===== src/rtl/bp_upd_pkg.sv =====
// Shared types and constants for the branch-predictor update scheduler.
// One update record travels unchanged from a requester to the predictor port.
package bp_upd_pkg;

    localparam int PCW   = 32;
    localparam int NREQ  = 2;
    localparam int DROPW = 8;

    typedef struct packed {
        logic [PCW-1:0] pc, bt;
        logic           taken;
    } bp_upd_t;

    // Saturating add: stops at all-ones instead of wrapping.
    function automatic logic [DROPW-1:0] satAdd(input logic [DROPW-1:0] base,
                                                input logic [DROPW-1:0] inc);
        logic [DROPW:0] sum;
        sum = {1'b0, base} + {1'b0, inc};
        return sum[DROPW] ? {DROPW{1'b1}} : sum[DROPW-1:0];
    endfunction

endpackage


===== src/rtl/bp_update_sched_if.sv =====
// Requester-side handshake bundle plus the predictor resolution port.
// master = requesters/predictor environment, slave = the scheduler.
interface bp_update_sched_if;
    import bp_upd_pkg::*;

    logic [NREQ-1:0]           req_valid;
    logic [NREQ-1:0][PCW-1:0]  req_pc;
    logic [NREQ-1:0][PCW-1:0]  req_bt;
    logic [NREQ-1:0]           req_taken;
    logic [NREQ-1:0]           req_ready;

    logic                      enable_res;
    logic [PCW-1:0]            pc_res;
    logic [PCW-1:0]            bt_res;
    logic                      taken_res;

    modport master (
        output req_valid, req_pc, req_bt, req_taken,
        input  req_ready, enable_res, pc_res, bt_res, taken_res
    );

    modport slave (
        input  req_valid, req_pc, req_bt, req_taken,
        output req_ready, enable_res, pc_res, bt_res, taken_res
    );

endinterface


===== src/rtl/bp_upd_fifo.sv =====
// Small circular FIFO of update records with a synchronous clear.
// Pushes into a full FIFO and pops from an empty one are ignored.
module bp_upd_fifo
    import bp_upd_pkg::*;
#(
    parameter int  DEPTH = 4,
    parameter type T     = bp_upd_t
) (
    input  logic                   clk,
    input  logic                   rst_n,
    input  logic                   i_push,
    input  T                       i_pushData,
    input  logic                   i_pop,
    input  logic                   i_clear,
    output T                       o_head,
    output logic [$clog2(DEPTH):0] o_count,
    output logic                   o_full,
    output logic                   o_empty
);

    localparam int             AW       = $clog2(DEPTH);
    localparam logic [AW:0]    FULL_CNT = (AW+1)'(DEPTH);

    T               r_mem [DEPTH];
    logic [AW-1:0]  r_wrPtr;
    logic [AW-1:0]  r_rdPtr;
    logic [AW:0]    r_count;

    logic           w_doPush;
    logic           w_doPop;

    assign o_full   = (r_count == FULL_CNT);
    assign o_empty  = (r_count == '0);
    assign w_doPush = i_push && !o_full && !i_clear;
    assign w_doPop  = i_pop && !o_empty && !i_clear;

    // DEPTH is a power of two, so the pointers wrap by natural overflow.
    always_ff @(posedge clk or negedge rst_n) begin
        if (!rst_n) begin
            r_wrPtr <= '0;
            r_rdPtr <= '0;
            r_count <= '0;
        end else if (i_clear) begin
            r_wrPtr <= '0;
            r_rdPtr <= '0;
            r_count <= '0;
        end else begin
            if (w_doPush) r_wrPtr <= r_wrPtr + 1'b1;
            if (w_doPop)  r_rdPtr <= r_rdPtr + 1'b1;
            r_count <= r_count + {{AW{1'b0}}, w_doPush} - {{AW{1'b0}}, w_doPop};
        end
    end

    always_ff @(posedge clk) begin
        if (w_doPush) r_mem[r_wrPtr] <= i_pushData;
    end

    assign o_head  = r_mem[r_rdPtr];
    assign o_count = r_count;

endmodule


===== src/rtl/bp_update_sched.sv =====
// Round-robin scheduler that funnels two branch-resolution requesters into the
// predictor's single update port through a FIFO drained one entry per cycle.
module bp_update_sched
    import bp_upd_pkg::*;
#(
    parameter int DEPTH = 4
) (
    input  logic                    CLK,
    input  logic                    nRST,
    bp_update_sched_if.slave        bus,
    input  logic                    upd_hold,
    input  logic                    flush,
    output logic [$clog2(DEPTH):0]  occupancy,
    output logic [DROPW-1:0]        drop_cnt
);

    localparam int CW = $clog2(DEPTH) + 1;

    logic              r_rrPtr;
    logic [DROPW-1:0]  r_dropCnt;

    logic              w_full;
    logic              w_empty;
    logic              w_grantOk;
    logic              w_bothValid;
    logic [NREQ-1:0]   w_ready;
    logic              w_push;
    logic              w_pop;
    logic              w_sel;
    bp_upd_t           w_pushData;
    bp_upd_t           w_head;
    logic [CW-1:0]     w_count;

    // Grant never looks at the same-cycle drain, so a full FIFO blocks enqueue.
    // Ready is also held low while reset is asserted.
    always_comb begin
        w_grantOk   = nRST && !flush && !w_full;
        w_bothValid = &bus.req_valid;
        w_ready     = '0;
        if (w_grantOk) begin
            if (w_bothValid) w_ready[r_rrPtr] = 1'b1;
            else             w_ready          = bus.req_valid;
        end
    end

    always_comb begin
        w_sel            = w_ready[1];
        w_push           = |w_ready;
        w_pushData.pc    = bus.req_pc[w_sel];
        w_pushData.bt    = bus.req_bt[w_sel];
        w_pushData.taken = bus.req_taken[w_sel];
        w_pop            = !w_empty && !upd_hold && !flush;
    end

    bp_upd_fifo #(
        .DEPTH (DEPTH),
        .T     (bp_upd_t)
    ) u_fifo (
        .clk        (CLK),
        .rst_n      (nRST),
        .i_push     (w_push),
        .i_pushData (w_pushData),
        .i_pop      (w_pop),
        .i_clear    (flush),
        .o_head     (w_head),
        .o_count    (w_count),
        .o_full     (w_full),
        .o_empty    (w_empty)
    );

    // Only a contested grant moves the round-robin pointer; flush re-arms it.
    always_ff @(posedge CLK or negedge nRST) begin
        if (!nRST) begin
            r_rrPtr   <= 1'b0;
            r_dropCnt <= '0;
        end else if (flush) begin
            r_rrPtr   <= 1'b0;
            r_dropCnt <= satAdd(r_dropCnt, DROPW'(w_count));
        end else if (w_push && w_bothValid) begin
            r_rrPtr   <= ~r_rrPtr;
        end
    end

    assign bus.req_ready  = w_ready;
    assign bus.enable_res = w_pop;
    assign bus.pc_res     = w_empty ? '0 : w_head.pc;
    assign bus.bt_res     = w_empty ? '0 : w_head.bt;
    assign bus.taken_res  = w_empty ? 1'b0 : w_head.taken;
    assign occupancy      = w_count;
    assign drop_cnt       = r_dropCnt;

    a_oneGrant: assert property (@(posedge CLK) disable iff (!nRST)
        $onehot0(bus.req_ready));
    a_noDrainOnFlush: assert property (@(posedge CLK) disable iff (!nRST)
        bus.enable_res |-> !flush);
    a_occBound: assert property (@(posedge CLK) disable iff (!nRST)
        occupancy <= CW'(DEPTH));

endmodule

===== src/flat_wrapper.sv =====
// flat-port wrapper written by rule: the top's interface ports become plain ports
module bp_update_sched_flat import bp_upd_pkg::*;
#(
    parameter int DEPTH = 4
)
  (CLK, nRST, upd_hold, flush, occupancy, drop_cnt, bus_req_valid, bus_req_pc, bus_req_bt, bus_req_taken, bus_req_ready, bus_enable_res, bus_pc_res, bus_bt_res, bus_taken_res);
  bp_update_sched_if bus_i ();
  input  logic CLK;
  input  logic nRST;
  input  logic upd_hold;
  input  logic flush;
  output logic [$clog2(DEPTH):0] occupancy;
  output logic [DROPW-1:0] drop_cnt;
  input wire logic [$bits(bus_i.req_valid)-1:0] bus_req_valid;
  input wire logic [$bits(bus_i.req_pc)-1:0] bus_req_pc;
  input wire logic [$bits(bus_i.req_bt)-1:0] bus_req_bt;
  input wire logic [$bits(bus_i.req_taken)-1:0] bus_req_taken;
  output wire logic [$bits(bus_i.req_ready)-1:0] bus_req_ready;
  output wire logic [$bits(bus_i.enable_res)-1:0] bus_enable_res;
  output wire logic [$bits(bus_i.pc_res)-1:0] bus_pc_res;
  output wire logic [$bits(bus_i.bt_res)-1:0] bus_bt_res;
  output wire logic [$bits(bus_i.taken_res)-1:0] bus_taken_res;
  assign bus_i.req_valid = bus_req_valid;
  assign bus_i.req_pc = bus_req_pc;
  assign bus_i.req_bt = bus_req_bt;
  assign bus_i.req_taken = bus_req_taken;
  assign bus_req_ready = bus_i.req_ready;
  assign bus_enable_res = bus_i.enable_res;
  assign bus_pc_res = bus_i.pc_res;
  assign bus_bt_res = bus_i.bt_res;
  assign bus_taken_res = bus_i.taken_res;
  bp_update_sched #(.DEPTH(DEPTH)) u_core (.CLK(CLK), .nRST(nRST), .bus(bus_i), .upd_hold(upd_hold), .flush(flush), .occupancy(occupancy), .drop_cnt(drop_cnt));
endmodule

===== config.mk =====
export PLATFORM = asap7
export DESIGN_NAME = bp_update_sched_flat
export DESIGN_NICKNAME = d
export VERILOG_FILES = /design/src/rtl/bp_upd_pkg.sv /design/src/rtl/bp_update_sched_if.sv /design/src/rtl/bp_upd_fifo.sv /design/src/rtl/bp_update_sched.sv /design/src/flat_wrapper.sv
export SDC_FILE = /design/constraint.sdc
export NUM_CORES = 1
export LEC_CHECK = 0
export BUFFER_PORTS_ARGS = -buffer_cell BUFx4_ASAP7_75t_R
export CAP_MARGIN = 0
export CORE_MARGIN = 1
export CORE_UTILIZATION = 60
export CORNER = BC
export CTS_CLUSTER_DIAMETER = 5
export DETAILED_ROUTE_END_ITERATION = 10
export PLACE_DENSITY = 0.95
export SLEW_MARGIN = 20
export SYNTH_ARGS = -nofsm -noshare
export SYNTH_HDL_FRONTEND = slang
export SYNTH_SLANG_ARGS = --single-unit

===== constraint.sdc =====
# times in ps, capacitances in fF
create_clock -name CLK -period 430 [get_ports CLK]
set_clock_uncertainty 10 [all_clocks]
set_input_delay 64.5 -clock CLK [delete_from_list [all_inputs] [get_ports CLK]]
set_output_delay 64.5 -clock CLK [all_outputs]
set_load 10 [all_outputs]

# [After elaboration in Yosys (flattened, before gate mapping)]
# Memory sizes are Yosys's and may differ from the RTL's.
# Index checks and enable logic that the tools add are counted.
[totals] regBits=16 mem_bits_rw=260 in_bits=136 output_inout_bits=79 wordCells=59 mem_count=1
[memory_table] name="u_core.u_fifo.r_mem" depth=4 width=65 read_ports=1 rd_ports_with_merged_regs=0 wr=1 line="bp_upd_fifo.sv:24" rtl="T r_mem [DEPTH];"
[op_classes] add_sub_neg=5 n_lt_le_gt_ge=3 eq_ne=1 n_mux=23 bitwise_logic=1 reduce_logical=20
[ops] operator="$mux W32" n=6
[ops] operator="$mux W2" n=6
[ops] operator="$logic_and A1 B1 Y1" n=10
[ops] operator="$add A8 B3 Y9" n=1
[ops] operator="$mux W1" n=8
[ops] operator="$mux W8" n=1
[ops] operator="$reduce_bool A2 Y1" n=3
[ops] operator="$add A2 B1 Y2 const B" n=2
[ops] operator="$logic_not A1 Y1" n=4
[ops] operator="$lt A1 B2 Y1 const B" n=2
[ops] operator="$add A3 B1 Y3" n=1
[ops] operator="$eq A3 B3 Y1 const B" n=1
[ops] operator="$logic_not A3 Y1" n=1
[ops] operator="$mux W3" n=1
[ops] operator="$sub A3 B1 Y3" n=1
[ops] operator="$reduce_and A2 Y1" n=1
[ops] operator="$reduce_or A2 Y1" n=1
[ops] operator="$demux W1 S1" n=1
[ops] operator="$ge A1 B1 Y1 const B" n=1
[ops] operator="$not A1 Y1" n=1

# [Longest topological paths before layout]
# Gate-level depths: netlist (run 1).
[depth] depth_word=12 mapped_depth=11 ltp_nobuf=9

# [By module]
# From an unflattened synthesis (run 1), not the netlist that was laid out.
[unflattened] hier_cells=1712 hier_area_um2=209.398
[by_module_without_submodules] mod="bp_upd_fifo" n_inst=1 cells_per_inst=1420 area_per_inst_um2=181.244 seq_area_each_um2=78.470
[by_module_without_submodules] mod="bp_update_sched" n_inst=1 cells_per_inst=292 area_per_inst_um2=28.154 seq_area_each_um2=3.412

# [Least setup slack after synthesis (run 1)]
# No wires, ideal clock.
[synth_path] kind="input -> register" from="input flush" to="register u_core.u_fifo.r_count[2], in the netlist u_core.u_fifo.o_count[2]" setup_time_ps=14.6 arrival_time_ps=282.0 required_ps=405.4 path_slack_ps=123.4 cell_stages=11 path_buffers=2 path_cell_list="BUFx2 -> INVx1 -> AND3x1 -> BUFx2 -> OA21x2 -> NOR2x1 -> OR2x2 -> FAx1 -> XNOR2x2 -> XNOR2x2 -> AND2x2"
[synth_via] elab_cells_between_ends=13 classes_between="add/sub: 2; mux: 2; reduce/logical: 9"
[synth_lines] item="from (decl)" line="flat_wrapper.sv:11" rtl="input logic flush;"
[synth_lines] item="$logic_not A1 Y1" line="bp_update_sched.sv:52" rtl="w_pop = !w_empty && !upd_hold && !flush;"
[synth_lines] item="$logic_and A1 B1 Y1" line="bp_update_sched.sv:52"
[synth_lines] item="named net bus_enable_res" line="flat_wrapper.sv:19" rtl="output wire logic [$bits(bus_i.enable_res)-1:0] bus_enable_res;"
[synth_lines] item="$logic_and A1 B1 Y1 (2 in series)" line="bp_upd_fifo.sv:35" rtl="assign w_doPop = i_pop && !o_empty && !i_clear;"
[synth_lines] item="$sub A3 B1 Y3" line="bp_upd_fifo.sv:50" rtl="r_count <= r_count + {{AW{1'b0}}, w_doPush} - {{AW{1'b0}}, w_doPop};"
[synth_lines] item="$mux W3" line="bp_upd_fifo.sv:43" rtl="end else if (i_clear) begin"
[synth_lines] item="to (signal assigned)" line="bp_upd_fifo.sv:50"
[synth_lines] item="to (decl)" line="bp_upd_fifo.sv:27" rtl="logic [AW:0] r_count;"
# The timed path passes the listed nets, and every way through them passes these cells.
# A chain may end at the register's enable or synchronous reset.

# [Worst setup path after layout (run 1)]
[layout_path] from="register u_core.u_fifo.r_rdPtr[0]" to="output bus_pc_res[6]"
[layout_via] elab_chain_cells=2
[layout_lines] item="from (decl)" line="bp_upd_fifo.sv:26" rtl="logic [AW-1:0] r_rdPtr;"
[layout_lines] item="from (signal assigned)" line="bp_upd_fifo.sv:49" rtl="if (w_doPop) r_rdPtr <= r_rdPtr + 1'b1;"
[layout_lines] item="$mem_v2 Z4 W65"
[layout_lines] item="$mux W32" line="bp_update_sched.sv:86" rtl="assign bus.pc_res = w_empty ? '0 : w_head.pc;"
[layout_lines] item="to (decl)" line="flat_wrapper.sv:20" rtl="output wire logic [$bits(bus_i.pc_res)-1:0] bus_pc_res;"
# No other way between the ends.

==> out/results.tsv, run 1 <==
stage	metric	value	unit
power_and_ir_drop	p_leak	151	nW
clock_tree	clk_latency	70	ps
routing	dr.pass1.iters	5	
routing	wl	3950	um
yosys	yosysTopAreaCell	DFFHQNx1	
floorplanning	dieArea	412	sq um
floorplanning	initial_utilization	0.609	
power_and_ir_drop	p_per_area	23700	nW/um^2
power_and_ir_drop	p_clk_frac	0.170	
yosys	synth.avg_cell_area	0.126	sq um
power_and_ir_drop	total_power	0.00545	W
worst_hold_path	hold_class	in2reg	
power_and_ir_drop	power_frac_seq	0.319	
critical_path	startpoint_type	register	
run	maxCapViolCount	0	
run_status	status	finished clean	
power_and_ir_drop	p_switching	0.00211	W
cells_and_area	nFillCells	1491	
yosys	ys_top_cells_by_area	DFFHQNx1 38%, NAND2x1 17%, OA21x2 17%	
grt	grt_pass1_wl	6420	um
critical_path	cp_max_fo	67	
yosys	syn_inst	1600	
yosys	synth_common_cells	392 x NAND2x1, 329 x OA21x2, 260 x DFFHQNx1, 153 x INVx1, 131 x OA211x2	
routing	drc	0	
yosys	ys_types	29	
critical_path	end_kind	output port	
yosys	ys_ff_latch	276	
floorplanning	ios	215	
floorplanning	die_h	20.3	um
grt	grt_pass1_vias	13700	
sta	min_period	375	ps
routing	first_iter_violations	317	
power_and_ir_drop	combPwrFrac	0.511	
sta	min_period_over_period	0.873	
clock_tree	cts_setup_buffers	0	
yosys	netlist_area	201	sq um
cells_and_area	area_growth	14.4	%
cells_and_area	insertedDiodeCount	0	
sta	slew_headroom	0.537	
sta	final-setup-viol-count	0	
grt	grt_max_degree	68	
yosys	yosys_warnings	1	
cells_and_area	nets	1906	
clock_tree	cts_htree_levels	2	
clock_tree	clockRootBuffer	BUFx4	
grt	grt-ovfl-total	0	
power_and_ir_drop	p_sw_frac	0.388	
yosys	ys_seq_area_frac	0.407	
place	pre_cts_slack	105	ps
floorplanning	die_w	20.3	um
sta	fmax	2660	MHz
cells_and_area	drive_gt1_frac	0.441	
sta	finalWorstSetupSlack	54.7	ps
critical_path	crit_type	reg2out	
critical_path	cp.required	356	ps
routing	vias	14400	
sta	setup_tns	0	ps
critical_path	max_stage_delay	70	ps
critical_path	cp_cell_sequence	BUFx6f -> NAND2x1 -> OA211x2 -> OA21x2 -> BUFx4	
clock_tree	postCtsResizedCells	0	
power_and_ir_drop	peakVddDrop	6.41	mV
sta	rsz0062_at_grt	no	
cells_and_area	stdcell_count	1929	
place	port_buffers	214	
place	dp_hpwl	2590	um
sta	hold_viol	0	
floorplanning	core_area	330	sq um
yosys	synth_top_area_share	0.377	
yosys	yosysMostFrequentCell	NAND2x1	
clock_tree	cts_buffers	37	
routing	detail_route.wl_per_cell	2.05	um
clock_tree	path_clk_slew	11	ps
power_and_ir_drop	intPower	0.00334	W
clock_tree	clk_path_buf_depth	3	
clock_tree	tritoncts	done	
sta	drv_slew	0	
routing	via_per_inst	7.45	
place	dp.cells	1860	
grt	grtUsageTotal	0.115	
critical_path	critPathArrivalTime	301	ps
yosys	async_flop_share	0.0580	
floorplanning	rows	67	
routing	final_antenna_net_count	0	
place	gp_congestion	0.565	
critical_path	slowest_stage	DFFASRHQNx1	
place	placed_area	220	sq um
yosys	synthFlopType	DFFHQNx1	
cells_and_area	design_area	230	sq um
clock_tree	numClockSinks	276	
sta	worst_pin_slew	148	ps
-- stage by stage --
stage | utilization | hold slack [ps]
after floorplan | - | 28.1
after global placement | 0.666 | 29.3
after detailed placement | 0.666 | 29.8
after CTS | 0.697 | 8.73
after global routing | 0.697 | 8.12
final | 0.697 | 11.2
-- power by group through the flow --
stage	Sequential [W]	Clock, W	Combinational, W
2_1_floorplan	0.00173	0	0.00224
3_3_place_gp	0.00176	0	0.00275
3_5_place_dp	0.00177	0	0.00278
4_1_cts	0.00174	0.000929	0.00279
5_1_grt	0.00176	0.000960	0.00287
6_report	0.00174	0.000927	0.00278
-- sequential cells by signal, summed over array words and instances (netlist names) --
| register | flops |
|---|---|
| u_core.drop_cnt | 8 |
| u_core.u_fifo.o_count | 3 |
| u_core.u_fifo.r_wrPtr | 2 |
| u_core.u_fifo.r_mem | 260 |
| u_core.u_fifo.r_rdPtr | 2 |
| u_core.r_rrPtr | 1 |
-- cell usage in the layout (no fill, tap or decap), types with 5 or more instances in the layout --
master       count
OA21x2         329
AND3x1          71
AO21x1          70
BUFx2           10
BUFx6f          13
NAND2x1        391
DFFASRHQNx1     16
BUFx3           15
XNOR2x2          5
BUFx4          220
BUFx8           34
INVx3            7
DFFHQNx1       260
NOR2x1           6
TIEHIx1         16
AND2x2           5
BUFx12           5
OA211x2        131
INVx1          153
-- cell type report --
type	instances	area [sq um]	share of cell area
well taps	134	3.91	0.0170
clock buffers	58	9.21	0.0401
multi-input cells	1037	101	0.439
repair buffers	245	25.6	0.111
tie cells	16	0.700	0.00304
clock inverters	9	0.933	0.00406
flip-flops and latches	276	81.9	0.356
inverters	154	6.75	0.0293
-- routing by layer --
metal	up-vias	track usage	wire (um)
M7	-	0	0
M6	0	0	0
M5	0	0.0240	135
M4	194	0.0293	452
M3	898	0.245	1990
M2	7653	0.258	1370
M1	5617	-	-
-- worst max-delay path: cells and delay by family (launching register included) --
kind	cells	cell delay, ps
DFF	1	70
and+or+nand+nor	1	27
AOI/OAI and AO/OA	2	39
buffers and inverters	2	59
-- what timing repair did --
action                     in CTS  in global routing
setup endpoints to repair       0                  0
hold endpoints to repair       16                  0
hold buffers                    2                  0
-- cell families after synthesis --
kind of cell               share of synthesized area
xor gates and xnor gates                     0.00399
AOI/OAI and AO/OA                              0.279
adders and majority gates                    0.00304
buffers and inverters                         0.0914
other                                       0.000217
and+or+nand+nor                                0.215
DFF                                            0.407
-- path summary, 6_finish.rpt --
check / cells past startpoint / to / slack, ps / startpoint
worst max-delay path: 5 / bus_pc_res[6] / 55 / u_core.u_fifo.r_rdPtr[0]
worst min-delay path: 3 / u_core.u_fifo.o_count[0] / 11 / flush
worst max register to register: 6 / u_core.u_fifo.r_mem[3][18] / 110 / u_core.u_fifo.o_count[1]
worst min register to register: 1 / u_core.drop_cnt[2] / 31 / u_core.drop_cnt[2]
max in group asynchronous: 3 / u_core.u_fifo.o_count[2] / 376 / nRST
min in group asynchronous: 3 / u_core.drop_cnt[1] / 18 / nRST
(Power assumes the default switching activity.)
==> run 2, diff against run 1 <==
==> constraint.sdc (replaced) <==
# times in ps, capacitances in fF
create_clock -name CLK -period 430 [get_ports CLK]
set_clock_uncertainty 10 [all_clocks]
set_input_delay 43 -clock CLK [delete_from_list [all_inputs] [get_ports CLK]]
set_output_delay 43 -clock CLK [all_outputs]
set_load 10 [all_outputs]
==> run 2 against run 1 <==
  * Critical path depth is the same
  * Core utilization grew 0.67 points
  * Critical path type unchanged
  * Design area grew 0.96%
  * Critical endpoint is now bus_req_ready[0]
  * Non-clock buffer count grew 14
  * First-iteration DRC count shrank 17%
  * Power grew 2.4%
  * Register-to-register slack lost 2 ps
  * Die area is the same
==> out/results.tsv, run 2 (same netlist as run 1, synthesis figures left out) <==
stage	metric	value	unit
place	gp_congestion	0.559	
grt	grt_pass1_wl	6500	um
power_and_ir_drop	peakVddDrop	6.42	mV
run_status	status	finished clean	
clock_tree	tritoncts	done	
critical_path	max_stage_delay	67	ps
clock_tree	postCtsResizedCells	0	
floorplanning	die_h	20.3	um
floorplanning	die_w	20.3	um
cells_and_area	area_growth	15.5	%
run	maxCapViolCount	0	
cells_and_area	fin_util	0.704	
sta	worst_pin_slew	170	ps
sta	rsz0062_at_grt	no	
critical_path	cp_max_fo	67	
routing	detail_route.wl_per_cell	2.09	um
routing	final_antenna_net_count	0	
grt	grt-ovfl-total	0	
cells_and_area	nets	1923	
critical_path	cp_cell_sequence	AND2x4 -> AOI211x1 -> BUFx3 -> OA211x2 -> BUFx4	
clock_tree	numClockSinks	276	
routing	drc	0	
critical_path	crit_type	reg2out	
sta	final-setup-viol-count	0	
cells_and_area	top_register	u_core.u_fifo.r_mem	
cells_and_area	nFillCells	1452	
sta	whs	3.73	ps
floorplanning	ios	215	
critical_path	end_kind	output port	
cells_and_area	drive_gt1_frac	0.447	
cells_and_area	mostFrequentLayoutCell	NAND2x1	
floorplanning	core_area	330	sq um
routing	via_per_inst	7.44	
grt	grt_max_degree	68	
critical_path	cp.buffers_inverters	2	
clock_tree	clk_latency	72	ps
routing	first_iter_violations	263	
critical_path	startpoint_type	register	
power_and_ir_drop	p_per_area	24000	nW/um^2
clock_tree	cts_htree_levels	2	
place	dp_hpwl	2590	um
cells_and_area	final_cell_mix	391 x NAND2x1, 329 x OA21x2, 260 x DFFHQNx1, 219 x BUFx4, 153 x INVx1	
floorplanning	rows	67	
sta	min_period_over_period	0.874	
clock_tree	cts_buffers	40	
routing	dr.pass1.iters	4	
cells_and_area	multi_input_area	101	sq um
routing	wl	4070	um
clock_tree	clockRootBuffer	BUFx4	
critical_path	cp.required	377	ps
cells_and_area	regArea	81.9	sq um
sta	setup_tns	0	ps
cells_and_area	largest_reg_flops	260	
clock_tree	clk_path_buf_depth	3	
clock_tree	path_clk_slew	12	ps
critical_path	slowest_stage	DFFASRHQNx1	
grt	grtUsageTotal	0.118	
critical_path	critPathArrivalTime	323	ps
routing	vias	14500	
cells_and_area	insertedDiodeCount	0	
sta	min_period	376	ps
sta	slew_headroom	0.467	
grt	grt_pass1_vias	13800	
worst_hold_path	hold_class	in2reg	
floorplanning	initial_utilization	0.609	
sta	fmax	2660	MHz
floorplanning	dieArea	412	sq um
sta	hold_viol	0	
place	port_buffers	214	
critical_path	crit_family	compound AO/OA/AOI/OAI gates	
power_and_ir_drop	p_leak	152	nW
sta	drv_slew	0	
run 2: cell types whose count changed in the layout (fill, tap and decap cells not counted), moves of 2 or more:
cell    before  now
INVx5        1    5
BUFx12       5    7
BUFx2       10   26
BUFx8       34   36
BUFx4f       4    2
run 2: worst register-to-register path: cells and delay by family, from the launching register on:
family,cells,stage delay [ps]
flops,1,67
buf+inv,1,36
simple gates,3,154
compound gates,2,44
run 2: final cells by class:
| type | count | share of cell area |
|---|---|---|
| multi-input combinational | 1037 | 0.435 |
| sequential | 276 | 0.352 |
| timing repair buffer | 259 | 0.113 |
| inverter | 154 | 0.0291 |
| tap | 134 | 0.0168 |
| clock buffer | 60 | 0.0452 |
| tie | 16 | 0.00301 |
| clock inverter | 12 | 0.00559 |
run 2: worst paths after layout:
path	endpoint	slack, ps	cells after the start	from
setup / recovery	bus_req_ready[0]	54	5	u_core.u_fifo.o_count[0]
hold / removal	u_core.u_fifo.r_mem[2][26]	4	3	bus_req_bt[25]
setup reg to reg	u_core.u_fifo.r_mem[0][33]	108	6	u_core.u_fifo.o_count[1]
hold reg to reg	u_core.drop_cnt[2]	31	1	u_core.drop_cnt[2]
max in group asynchronous	u_core.u_fifo.r_wrPtr[0]	387	4	nRST
min in group asynchronous	u_core.r_rrPtr	8	4	nRST
run 2: power by group:
group	internal [W]	switching (W)
Combinational	0.00130	0.00148
Clock	0.000655	0.000404
Sequential	0.00148	0.000260
Total	0.00344	0.00215
run 2: metal layers:
| metal | wire length [um] | global-route usage | vias to the layer above |
|---|---|---|---|
| M1 | - | - | 5653 |
| M3 | 2070 | 0.250 | 960 |
| M4 | 473 | 0.0327 | 186 |
| M2 | 1380 | 0.260 | 7700 |
| M6 | 0 | 0 | 0 |
| M7 | 0 | 0 | - |
| M5 | 145 | 0.0272 | 0 |
run 2: timing repair:
item / CTS / global route
endpoints found under the hold margin: 25 / 27
setup buffers: 0 / 0
hold buffers: 7 / 12
run 2: through the flow:
stage / instance area [sq um] / worst slack [ps] / total power [W] / std cells
global placement: 219 / 130 / 0.00451 / 1857
global route: 232 / 40.2 / 0.00572 / 1948
finish: 232 / 54.1 / 0.00558 / 1948
CTS: 231 / 46.3 / 0.00558 / 1936
floorplan: 202 / 138 / 0.00398 / 1615
detailed placement: 219 / 124 / 0.00454 / 1857
==> run 3, diff against run 2 <==
--- a/config.mk
+++ b/config.mk
@@ -5,6 +5,7 @@
 export SDC_FILE = /design/constraint.sdc
 export NUM_CORES = 1
 export LEC_CHECK = 0
+export ABC_AREA = 1
 export BUFFER_PORTS_ARGS = -buffer_cell BUFx4_ASAP7_75t_R
 export CAP_MARGIN = 0
 export CORE_MARGIN = 1
==> run 3 against run 2 <==
  * Largest power group unchanged
  * Worst setup slack got worse by 7.5 ps
  * Via count rose by 9.8%
  * Combinational power down 7.9%
  * Core utilization grew 2.8 points
  * Non-clock buffer count grew 130
  * Sequential power barely moved
  * Clock-buffer cell count up 2
  * Clock power is essentially flat
  * Flip-flop and latch count is the same
  * Critical path type unchanged
  * Critical endpoint is now bus_bt_res[25]
  * Power is 4.1% lower
  * Design area is 3.9% higher
==> out/results.tsv, run 3 <==
stage	metric	value	unit
run_status	status	finished clean	
grt	grt_pass1_wl	7580	um
critical_path	max_stage_delay	50	ps
sta	final-setup-viol-count	0	
floorplanning	dieArea	412	sq um
yosys	netlist_area	201	sq um
yosys	async_flop_share	0.0580	
critical_path	startpoint_type	register	
routing	via_per_inst	7.89	
critical_path	cp_cell_sequence	BUFx6f -> AO21x1 -> AO21x1 -> AOI21x1 -> BUFx4	
place	gp_congestion	0.545	
power_and_ir_drop	intPower	0.00328	W
grt	grt-ovfl-total	0	
floorplanning	ios	215	
yosys	yosysTopAreaCell	DFFHQNx1	
floorplanning	rows	67	
routing	drc	0	
grt	grt_pass1_vias	15400	
critical_path	cp.buffers_inverters	2	
power_and_ir_drop	p_switching	0.00207	W
yosys	synthFlopType	DFFHQNx1	
cells_and_area	top_register	u_core.u_fifo.r_mem	
yosys	ys_top_cells_by_area	DFFHQNx1 38%, AO21x1 20%, OAI21x1 15%	
sta	setup_tns	0	ps
clock_tree	path_clk_slew	12	ps
routing	detail_route.wl_per_cell	2.36	um
power_and_ir_drop	p_per_area	22200	nW/um^2
clock_tree	cts_htree_levels	2	
clock_tree	clk_path_buf_depth	3	
power_and_ir_drop	power_frac_seq	0.327	
cells_and_area	insertedDiodeCount	0	
critical_path	crit_type	reg2out	
floorplanning	core_area	330	sq um
clock_tree	clk_latency	70	ps
floorplanning	die_w	20.3	um
yosys	ys_types	23	
cells_and_area	largest_reg_flops	260	
power_and_ir_drop	combPwrFrac	0.478	
critical_path	cp_max_fo	132	
critical_path	critPathArrivalTime	330	ps
sta	slew_headroom	0.223	
floorplanning	initial_utilization	0.608	
routing	wl	4760	um
cells_and_area	final_cell_mix	462 x AO21x1, 264 x OAI21x1, 260 x DFFHQNx1, 220 x BUFx4, 158 x BUFx2	
routing	dr.pass1.iters	4	
floorplanning	die_h	20.3	um
place	dp.cells	1803	
cells_and_area	mostFrequentLayoutCell	AO21x1	
place	port_buffers	214	
power_and_ir_drop	p_sw_frac	0.387	
place	pre_cts_slack	104	ps
clock_tree	cts_setup_buffers	0	
clock_tree	clockRootBuffer	BUFx4	
routing	first_iter_violations	394	
critical_path	cp.required	377	ps
yosys	ys_seq_area_frac	0.408	
routing	final_antenna_net_count	0	
critical_path	crit_top_cell	AO21x1	
power_and_ir_drop	peakVddDrop	5.89	mV
sta	rsz0062_at_grt	no	
routing	vias	15900	
sta	min_period_over_period	0.892	
cells_and_area	nets	1997	
yosys	yosys_warnings	1	
sta	drv_slew	0	
yosys	synth.avg_cell_area	0.129	sq um
critical_path	crit_family	compound AO/OA/AOI/OAI gates	
sta	min_period	383	ps
sta	fmax	2610	MHz
critical_path	slowest_stage	DFFASRHQNx1	
clock_tree	numClockSinks	276	
yosys	synth_top_area_share	0.378	
sta	whs	4.09	ps
cells_and_area	drive_gt1_frac	0.292	
yosys	synth_common_cells	462 x AO21x1, 264 x OAI21x1, 260 x DFFHQNx1, 134 x AOI21x1, 118 x BUFx2	
cells_and_area	fin_util	0.731	
yosys	yosysMostFrequentCell	AO21x1	
worst_hold_path	hold_class	in2reg	
grt	grtUsageTotal	0.139	
yosys	ys_ff_latch	276	
run	maxCapViolCount	0	
sta	finalWorstSetupSlack	46.6	ps
grt	grt_max_degree	133	
cells_and_area	area_growth	20.3	%
clock_tree	cts_buffers	38	
power_and_ir_drop	p_leak	141	nW
sta	hold_viol	0	
yosys	syn_inst	1556	
place	dp_hpwl	2750	um
critical_path	end_kind	output port	
power_and_ir_drop	p_clk_frac	0.195	
clock_tree	tritoncts	done	
sta	worst_pin_slew	249	ps
cells_and_area	stdcell_count	2018	
-- run 3: cell count changes in the layout (fill, tap and decap cells not counted), sizes merged, moves of 67 or more --
cell,delta
AO21,+392
OA21,-322
NAND2,-314
OAI21,+262
BUF,+132
OA211,-131
AOI21,+130
AND2,+69
AND3,-69
INV,-67
-- run 3: power groups by stage --
stage                     sequential [W]  clock [W]  combinational, W
after floorplan                  0.00175          0           0.00204
after global placement           0.00177          0           0.00248
after detailed placement         0.00178          0           0.00250
after CTS                        0.00175    0.00104           0.00255
after global routing             0.00177    0.00108           0.00264
final                            0.00175    0.00104           0.00256
-- run 3: path summary, 6_finish.rpt --
check	start	to	slack (ps)	cells after the start
worst max-delay path	u_core.u_fifo.r_rdPtr[0]	bus_bt_res[25]	47	5
worst min-delay path	bus_req_pc[44]	u_core.u_fifo.r_mem[1][45]	4	4
worst max register to register	u_core.u_fifo.o_count[1]	u_core.u_fifo.r_mem[3][37]	113	8
worst min register to register	u_core.drop_cnt[2]	u_core.drop_cnt[2]	32	1
max in group asynchronous	nRST	u_core.drop_cnt[5]	386	4
min in group asynchronous	nRST	u_core.drop_cnt[3]	10	4
-- run 3: layer usage --
metal | track usage | share of wire | up-vias | wire length (um)
M6 | 0 | 0 | 0 | 0
M4 | 0.0339 | 0.14 | 241 | 679
M7 | 0.000412 | 0 | - | 0
M2 | 0.306 | 0.31 | 8365 | 1450
M5 | 0.0364 | 0.044 | 0 | 208
M3 | 0.299 | 0.51 | 1393 | 2420
M1 | - | - | 5921 | -
-- run 3: timing repair --
item                      in CTS  in global routing
hold buffers                 148                  1
gates resized for setup        0                  0
hold endpoints to repair     287                  1
-- run 3: area by class of cell --
type	instances	area, sq um
tie cells	16	0.700
repair buffers	389	35.5
fillers	1346	88.7
clock inverters	4	0.365
inverters	94	4.24
well taps	134	3.91
multi-input cells	1043	104
flip-flops and latches	276	81.9
clock buffers	62	10.9
-- run 3: logic make-up after synthesis --
kind of cell             Yosys count  share of synthesized area
XOR/XNOR                           2                    0.00160
adder cells (fa/ha/maj)            3                    0.00305
buffers and inverters            236                     0.0755
other                              1                   0.000218
AO/OA/AOI/OAI                    871                      0.439
flip-flops                       276                      0.408
AND/OR/NAND/NOR                  167                     0.0729
-- run 3: metrics by stage --
step                      cell area, sq um  total power (W)
after detailed placement               219          0.00428
final                                  241          0.00536
after global routing                   241          0.00548
after global placement                 219          0.00424
after floorplan                        201          0.00379
after CTS                              241          0.00533
-- run 3: worst reg2reg max path, stage by stage, from the launching register on --
cell	delay, ps
DFFASRHQNx1	56
AND2x2	27
AOI21x1	19
OAI21x1	28
NOR2x1	27
NAND2x2	45
BUFx3	59
NAND2x1	30
OAI21x1	10
